===== src/rtl/seq_mux_n.sv =====
// seq_mux_n: registered N-channel, WIDTH-bit multiplexer with manual select
// and an auto-scan mode that holds each channel for DWELL enabled cycles.
// Optional: define SEQ_MUX_N_PARITY_EN to add out_par, the XOR reduction of
// the value registered into out_data.
module seq_mux_n #(
  parameter int WIDTH = 1,
  parameter int NCH   = 4,
  parameter int SEL_W = 2,
  parameter int DWELL = 4
) (
  input  logic                   clk,
  input  logic                   rst_n,
  input  logic [NCH*WIDTH-1:0]   in_data,
  input  logic [SEL_W-1:0]       sel,
  input  logic                   mode,
  input  logic                   en,
  output logic [WIDTH-1:0]       out_data,
  output logic                   out_valid,
  output logic [SEL_W-1:0]       cur_sel,
  output logic                   sel_err
`ifdef SEQ_MUX_N_PARITY_EN
  ,
  output logic                   out_par
`endif
);

  // Dwell counter only has to reach DWELL-1; keep at least one bit.
  localparam int CNT_W = (DWELL > 1) ? $clog2(DWELL) : 1;
  // One extra bit so NCH = 2**SEL_W still compares correctly.
  localparam int SW1 = SEL_W + 1;

  localparam logic [CNT_W-1:0] DWELL_LAST = CNT_W'(DWELL - 1);
  localparam logic [SEL_W-1:0] LAST_CH    = SEL_W'(NCH - 1);
  localparam logic [SEL_W:0]   NCH_EXT    = SW1'(NCH);

  typedef enum logic {
    MANUAL = 1'b0,
    SCAN   = 1'b1
  } state_t;

  state_t             state_reg, state_next;
  logic [WIDTH-1:0]   out_data_reg, out_data_next;
  logic               out_valid_reg, out_valid_next;
  logic [SEL_W-1:0]   cur_sel_reg, cur_sel_next;
  logic               sel_err_reg, sel_err_next;
  logic [CNT_W-1:0]   dwell_reg, dwell_next;

  logic [WIDTH-1:0]   chan [NCH];
  logic [WIDTH-1:0]   man_pick;
  logic [WIDTH-1:0]   scan_pick;
  logic [SEL_W-1:0]   scan_sel;
  logic [SEL_W-1:0]   next_ch;
  logic               dwell_wrap;
  logic               sel_ok;

  // Unpack the channel bus into an indexable array.
  genvar gi;
  generate
    for (gi = 0; gi < NCH; gi++) begin : g_chan
      assign chan[gi] = in_data[gi*WIDTH +: WIDTH];
    end
  endgenerate

  assign sel_ok     = ({1'b0, sel} < NCH_EXT);
  assign dwell_wrap = (dwell_reg == DWELL_LAST);
  assign next_ch    = (cur_sel_reg == LAST_CH) ? '0 : cur_sel_reg + SEL_W'(1);
  // Channel that scan mode will drive after this edge; entering scan
  // always restarts at channel 0.
  assign scan_sel   = (state_reg == MANUAL) ? '0
                    : (dwell_wrap ? next_ch : cur_sel_reg);

  // Explicit compare-based muxes: out-of-range selects yield 0, never X.
  always_comb begin
    man_pick  = '0;
    scan_pick = '0;
    for (int k = 0; k < NCH; k++) begin
      if (sel == SEL_W'(k))      man_pick  = chan[k];
      if (scan_sel == SEL_W'(k)) scan_pick = chan[k];
    end
  end

  // Next-state and output-register logic for manual and scan operation.
  always_comb begin
    state_next     = mode ? SCAN : MANUAL;
    out_data_next  = out_data_reg;
    out_valid_next = 1'b0;
    cur_sel_next   = cur_sel_reg;
    sel_err_next   = sel_err_reg;
    dwell_next     = dwell_reg;

    if (mode) begin
      // Scan entry and stepping both only happen on enabled cycles; a mode
      // change with en = 0 just moves the state and holds everything else.
      if (en) begin
        out_data_next  = scan_pick;
        out_valid_next = 1'b1;
        cur_sel_next   = scan_sel;
        sel_err_next   = 1'b0;
        if (state_reg == MANUAL || dwell_wrap) begin
          dwell_next = '0;
        end else begin
          dwell_next = dwell_reg + CNT_W'(1);
        end
      end
    end else begin
      if (state_reg == SCAN) begin
        dwell_next = '0;
      end
      if (en) begin
        out_valid_next = 1'b1;
        if (sel_ok) begin
          out_data_next = man_pick;
          cur_sel_next  = sel;
          sel_err_next  = 1'b0;
        end else begin
          out_data_next = '0;
          sel_err_next  = 1'b1;
        end
      end
    end
  end

  // State and output registers, asynchronously cleared.
  always_ff @(posedge clk or negedge rst_n) begin
    if (!rst_n) begin
      state_reg     <= MANUAL;
      out_data_reg  <= '0;
      out_valid_reg <= 1'b0;
      cur_sel_reg   <= '0;
      sel_err_reg   <= 1'b0;
      dwell_reg     <= '0;
    end else begin
      state_reg     <= state_next;
      out_data_reg  <= out_data_next;
      out_valid_reg <= out_valid_next;
      cur_sel_reg   <= cur_sel_next;
      sel_err_reg   <= sel_err_next;
      dwell_reg     <= dwell_next;
    end
  end

  assign out_data  = out_data_reg;
  assign out_valid = out_valid_reg;
  assign cur_sel   = cur_sel_reg;
  assign sel_err   = sel_err_reg;

`ifdef SEQ_MUX_N_PARITY_EN
  logic par_reg;

  // Parity tracks out_data; it holds whenever out_data holds.
  always_ff @(posedge clk or negedge rst_n) begin
    if (!rst_n) begin
      par_reg <= 1'b0;
    end else begin
      par_reg <= ^out_data_next;
    end
  end

  assign out_par = par_reg;
`endif

endmodule


===== config.mk =====
export PLATFORM = asap7
export DESIGN_NAME = seq_mux_n
export DESIGN_NICKNAME = d
export VERILOG_FILES = /design/src/rtl/seq_mux_n.sv
export SDC_FILE = /design/constraint.sdc
export NUM_CORES = 1
export LEC_CHECK = 0
export BUFFER_PORTS_ARGS = -buffer_cell BUFx2_ASAP7_75t_R
export CORE_UTILIZATION = 35
export CORNER = TC
export DETAILED_ROUTE_END_ITERATION = 12
export PLACE_DENSITY = 0.55
export SYNTH_ARGS = -nofsm -noshare
export SYNTH_HDL_FRONTEND = slang
export SYNTH_SLANG_ARGS = --single-unit

===== constraint.sdc =====
# times in ps, capacitances in fF
create_clock -name clk -period 320 [get_ports clk]
set_input_delay 32 -clock clk [delete_from_list [all_inputs] [get_ports clk]]
set_output_delay 32 -clock clk [all_outputs]
set_load 2 [all_outputs]

==> results of run 1 <==
## per-stage QoR
stage               hold WS, ps  utilization  setup WS, ps  area [sq um]
CTS                        4.75        0.472          67.6          10.2
detailed placement         30.8        0.455          64.1          9.81
finish                     5.11        0.472          67.5          10.2
floorplan                  10.8            -          81.4          8.21
global placement           31.1        0.455          66.6          9.81
global route               4.30        0.472          63.7          10.2
## synthesized netlist by cell type
| master | n |
|---|---|
| TIEHIx1 | 1 |
| AOI211x1 | 1 |
| AOI21x1 | 1 |
| AO31x2 | 1 |
| BUFx6f | 1 |
| AND4x1 | 4 |
| BUFx2 | 1 |
| AO21x1 | 7 |
| NOR2x1 | 3 |
| DFFASRHQNx1 | 7 |
| OR3x1 | 2 |
| OR2x6 | 1 |
| OR5x1 | 4 |
| AO22x2 | 1 |
| AND3x1 | 2 |
| INVx1 | 11 |
| OR2x2 | 1 |
| OA211x2 | 3 |
| BUFx4f | 1 |
| AO22x1 | 1 |
| XNOR2x1 | 1 |
| TIELOx1 | 1 |
| OA21x2 | 2 |
| AND2x2 | 2 |
| NAND2x1 | 1 |
| OAI21x1 | 2 |
## critical path, cell delays in order, from the launching register on
cell,delay (ps)
DFFASRHQNx1,85
OR3x1,46
XNOR2x1,23
OR3x1,30
OA211x2,36
AOI21x1,13
## cell type report
class	count	area (sq um)
Multi-Input combinational cell	40	4.39
Timing Repair Buffer	14	1.02
Tie cell	8	0.350
Fill cell	120	11.4
Inverter	11	0.481
Tap cell	34	0.991
Sequential cell	7	2.65
Clock buffer	4	0.292
## power groups by stage
stage               sequential (W)  clock [W]  combinational (W)
floorplan                0.0000241          0          0.0000159
global placement         0.0000261          0          0.0000190
detailed placement       0.0000261          0          0.0000190
CTS                      0.0000257  0.0000218          0.0000193
global route             0.0000260  0.0000228          0.0000203
finish                   0.0000257  0.0000215          0.0000192
## final timing paths
check,endpoint,from,depth (start not counted),slack [ps]
worst min register to register,out_data,out_data,2,71
max in group asynchronous,out_valid,rst_n,2,301
worst max register to register,cur_sel[1],dwell_reg[0],5,67
worst min-delay path,out_valid,en,1,5
min in group asynchronous,out_data,rst_n,2,5
worst max-delay path,cur_sel[1],dwell_reg[0],5,67
## cells by family after synthesis
group,after synthesis,share of synthesized area
other,2,0.0110
AND/OR/NAND/NOR,20,0.253
buffers and inverters,14,0.103
XOR/XNOR,1,0.0220
flip-flops,7,0.334
AO/OA/AOI/OAI,19,0.277
## repair_timing
action                    CTS  global route
resized for setup           0             0
setup buffers               0             0
hold endpoints to repair    7             0
hold buffers                1             0
## routing by layer
metal | up-vias | track usage | wire length, um
M1 | 255 | - | -
M2 | 349 | 0.0929 | 60
M3 | 32 | 0.0923 | 72
M4 | 7 | 0.0269 | 13
M5 | 0 | 0.0158 | 6
M6 | 0 | 0 | 0
M7 | - | 0 | 0
==> key figures, run 1 <==
Yosys
  – Post-synthesis sequential area ratio: 0.334
  – Netlist cell types: 26
  – Mean post-synth cell area: 0.126 sq um
  – Syn Inst Count: 63
  – Synthesized flop and latch total: 7
  – Yosys warns: 1
  – Syn Std Cell Area: 7.95 sq um
  – Cell accounting for the most synthesized area: DFFASRHQNx1
  – Dominant cells by area after synthesis: DFFASRHQNx1 33%, AO21x1 7.7%, INVx1 6.1%, OR5x1 5.9%, AND4x1 5.1%
  – Yosys top cell area share: 0.334

Power and ir drop
  – Final Power: roughly 0.000066 W
  – Pleak: ~6.4 nW
  – Pint: approximately 0.000044 W
  – Sequential cell fraction of total power: 0.387
  – Clock share of power: 0.324
  – NetSw: 0.0000225 W
  – Gate power share: 0.289
  – PD cells: 6530 nW/um^2
  – Peak VDD IR: 2.55 mV
  – Switching Fraction: 0.338

Finish
  – Area Overhead vs Synth: 28.1%
  – Final non-filler cell total: approximately 120
  – ANT cells: 0
  – Leading cell type in the layout, fill and taps excluded: BUFx2
  – Post-layout nets: 95
  – Most frequent cells in the layout: 18 x BUFx2, 11 x INVx1, 7 x AO21x1, 7 x DFFASRHQNx1, 7 x TIEHIx1
  – Share of cells above drive strength 1: 0.345

Routing
  – Number of routed nets with antenna violations: 0
  – Number of DRC markers in iteration 0: 1
  – TritonRoute pass-1 iters: 2
  – Wirelength, routed: 153 um
  – Via count: 643
  – Vias per inst: 5.45
  – Drt wl/cell: approximately 1.3 um
  – Remaining DRCs: 0

Run
  – MaxCap Viol Count: 0

STA
  – Final setup violation count: 0
  – Minimum clock period: 253 ps
  – F_max: 3960 MHz
  – Final period util: 0.789
  – Final Skew: 1.95 ps
  – Hold Violations, Final: 0
  – Worst Tran Pin Value: 81.0 ps
  – Worst rel slew slack: 0.747
  – Max Slew Vio Count: 0
  – Sum Neg Setup Slack: 0 ps
  – RSZ-0062 raised after global routing: false

Die
  – Core ar.: around 22 sq um
  – Row cnt: 17
  – Die area: 45.8 sq um
  – Die H: around 6.8 um
  – Initial Utilization: 0.368
  – Ports: 15
  – Die width: about 6.8 um

Global routing
  – Total grt overflow: 0
  – Vias in the first global route: 642
  – First-pass GRT wire length: 258 um
  – GRT Total Usage: 0.0465
  – Largest net degree at the start of global routing: 10

Place
  – GPL Wtd Cong: 0.490
  – IO Port Bufs: 13
  – # placed instances: 113
  – Detailed placement HPWL: 127 um

Clock network
  – Cts bufs inserted: 3
  – CTS tree: built
  – H-tree levels: 1
  – Max clock buf depth: 2
  – Clock tree sinks: 7
  – Worst-Skew Late Latency: 37 ps
  – Clock root cell: BUFx2
  – Clk slew on worst S/H paths: 14 ps

Critical path
  – Crit. End Element: register
  – Startpoint type of the worst setup path: register
  – Req. time, crit path: roughly 340 ps
  – Setup CP Type: register to register
  – Critical Path AT: between 200 and 300 ps
  – Max FO, Critical Path: 7

Status
  – Status: finished, final reports clean

Worst hold path
  – Worst hold path class: primary input to register
Power figures use the tool's default switching activity.
==> run 2, diff against run 1 <==
--- a/config.mk
+++ b/config.mk
@@ -9,7 +9,7 @@
 export CORE_UTILIZATION = 35
 export CORNER = TC
 export DETAILED_ROUTE_END_ITERATION = 12
-export PLACE_DENSITY = 0.55
+export PLACE_DENSITY = 0.57
 export SYNTH_ARGS = -nofsm -noshare
 export SYNTH_HDL_FRONTEND = slang
 export SYNTH_SLANG_ARGS = --single-unit
==> constraint.sdc (replaced) <==
# times in ps, capacitances in fF
create_clock -name clk -period 210 [get_ports clk]
set_input_delay 21 -clock clk [delete_from_list [all_inputs] [get_ports clk]]
set_output_delay 21 -clock clk [all_outputs]
set_load 2 [all_outputs]
==> run 2 against run 1 <==
Effect of this change:
- wire length is 9.8% higher
- the flow now finishes with violations (negative setup slack)
- flip-flop and latch count stayed put
- largest cell class unchanged
- power is 65% higher
- cell count is 9.3% higher
- first-iteration DRC count grew to 14 times the previous value
==> key figures, run 2 (synthesis results as in run 1) <==
Status
  – Status: finished with violations
  – Failing checks: negative setup slack

Power and ir drop
  – Sequential cell fraction of total power: 0.326
  – NetSw: around 0.000036 W
  – Pleak: 8.04 nW
  – Pint: 0.0000731 W
  – Switching Fraction: 0.333
  – Peak VDD IR: 5.01 mV
  – Final Power: between 0.0001 and 0.00015 W
  – Gate power share: 0.372
  – PD cells: 9700 nW/um^2
  – Clock share of power: 0.303

Place
  – GPL Wtd Cong: 0.465
  – IO Port Bufs: 13
  – # placed instances: 120
  – Post-DP Area: 10.5 sq um
  – Post-Place Worst Slack: -24.6 ps
  – Detailed placement HPWL: 134 um

Routing
  – Number of routed nets with antenna violations: 0
  – M4 WL: 11 um
  – M2 WL: 64 um
  – Vias per inst: 5.32
  – Remaining DRCs: 0
  – DR WL M3: 82 um
  – Number of DRC markers in iteration 0: 14
  – Via count: roughly 690
  – Wirelength, routed: 168 um
  – TritonRoute pass-1 iters: 2
  – Drt wl/cell: 1.30 um

Critical path
  – Critical Path AT: 248 ps
  – R2R depth: 5
  – Max FO, Critical Path: 4
  – CP startpoint: dwell_reg[0]
  – R2R setup slack: -19 ps
  – Startpoint type of the worst setup path: register
  – Setup CP Type: register to register
  – Critical Path Slowest Stage Cell: DFFASRHQNx1
  – Req. time, crit path: 229 ps
  – Largest stage delay, worst path: 71 ps
  – Reg2reg start: dwell_reg[0]
  – Crit. End Element: register
  – Worst path most repeated cell: OR3x1
  – Critical path cell sequence: OR3x1 -> XNOR2x1 -> OR3x1 -> OA211x2 -> AOI21x1
  – End of the worst register-to-register path: cur_sel[1]

STA
  – Final setup violation count: 2
  – Worst rel slew slack: 0.868
  – Sum Neg Setup Slack: -38.6 ps
  – Hold Violations, Final: 0
  – F_max: 4360 MHz
  – Worst Tran Pin Value: 42.4 ps
  – Minimum clock period: 229 ps
  – Setup WS post-layout: -19.3 ps
  – Max Slew Vio Count: 0
  – Final Skew: 0.869 ps
  – RSZ-0062 raised after global routing: true
  – Final period util: 1.09

Clock network
  – CTS tree: built
  – Worst-Skew Late Latency: about 36 ps
  – Max clock buf depth: 2
  – H-tree levels: 1
  – Clock tree sinks: 7
  – Clk slew on worst S/H paths: 15 ps
  – Cts bufs inserted: 3
  – Clock root cell: BUFx2

Finish
  – Final Cell Area: 11.3 sq um
  – ANT cells: 0
  – Leading cell type in the layout, fill and taps excluded: BUFx2
  – Post-layout nets: 106
  – Share of cells above drive strength 1: 0.442
  – Fillers: 147
  – Area Overhead vs Synth: 42.0%
  – Final non-filler cell total: 129
  – Most frequent cells in the layout: 21 x BUFx2, 10 x INVx1, 7 x AO21x1, 7 x DFFASRHQNx1, 7 x TIEHIx1

Die
  – Die area: 45.8 sq um
  – Row cnt: 17
  – Initial Utilization: 0.368
  – Core ar.: between 20 and 25 sq um
  – Ports: 15
  – Die width: 6.76 um
  – Die H: 6.76 um

Global routing
  – Total grt overflow: 0
  – Largest net degree at the start of global routing: 10
  – First-pass GRT wire length: 288 um
  – Vias in the first global route: 698
  – GRT Total Usage: 0.0522

Worst hold path
  – Worst hold path class: primary input to async pin

Run
  – MaxCap Viol Count: 0
## run 2: cell count changes in the layout (fill, tap and decap cells not counted), sizes merged
cell  delta
BUF     +11
## run 2: repair_timing
item | CTS | global route
pin swaps | 4 | 6
setup buffers | 1 | 0
hold buffers | 4 | 0
setup endpoints to repair | 4 | 3
endpoints found under the hold margin | 9 | 0
gates resized for setup | 1 | 1
## run 2: worst max-delay path by stage
stage / end / cells past startpoint
2_1_floorplan: cur_sel[1] / 5
3_3_place_gp: cur_sel[1] / 5
3_5_place_dp: cur_sel[1] / 5
4_1_cts: cur_sel[1] / 5
5_1_grt: out_data / 6
6_report: cur_sel[1] / 5
## run 2: power by group through the flow
stage,logic (W),clock network (W),registers (W)
floorplan,0.0000243,0,0.0000368
global placement,0.0000376,0,0.0000368
detailed placement,0.0000378,0,0.0000368
CTS,0.0000408,0.0000333,0.0000357
global route,0.0000432,0.0000347,0.0000358
finish,0.0000407,0.0000331,0.0000357
## run 2: metal layers
metal	track usage	part of all wire	vias up
M1	-	-	277
M3	0.103	0.49	29
M4	0.0241	0.065	9
M6	0	0	0
M5	0.0197	0.060	0
M2	0.109	0.38	371
M7	0	0	-
## run 2: worst max-delay path: cells and delay by family, from the launching register on
family                    cells  cell delay [ps]
xor gates and xnor gates      1               23
AOI/OAI and AO/OA             2               49
and+or+nand+nor               2               68
DFF                           1               71
## run 2: area by class of cell
cell class	count	area, sq um	area share
repair buffers	25	2.06	0.182
tie cells	8	0.350	0.0310
inverters	11	0.496	0.0439
multi-input cells	40	4.45	0.394
well taps	34	0.991	0.0879
clock buffers	4	0.292	0.0258
flip-flops and latches	7	2.65	0.235
## run 2: stage by stage
stage | utilization | hold slack (ps)
after detailed placement | 0.486 | 20.1
after CTS | 0.523 | 9.58
after floorplan | - | -0.163
after global routing | 0.523 | 9.84
after global placement | 0.486 | 19.7
final | 0.523 | 9.16
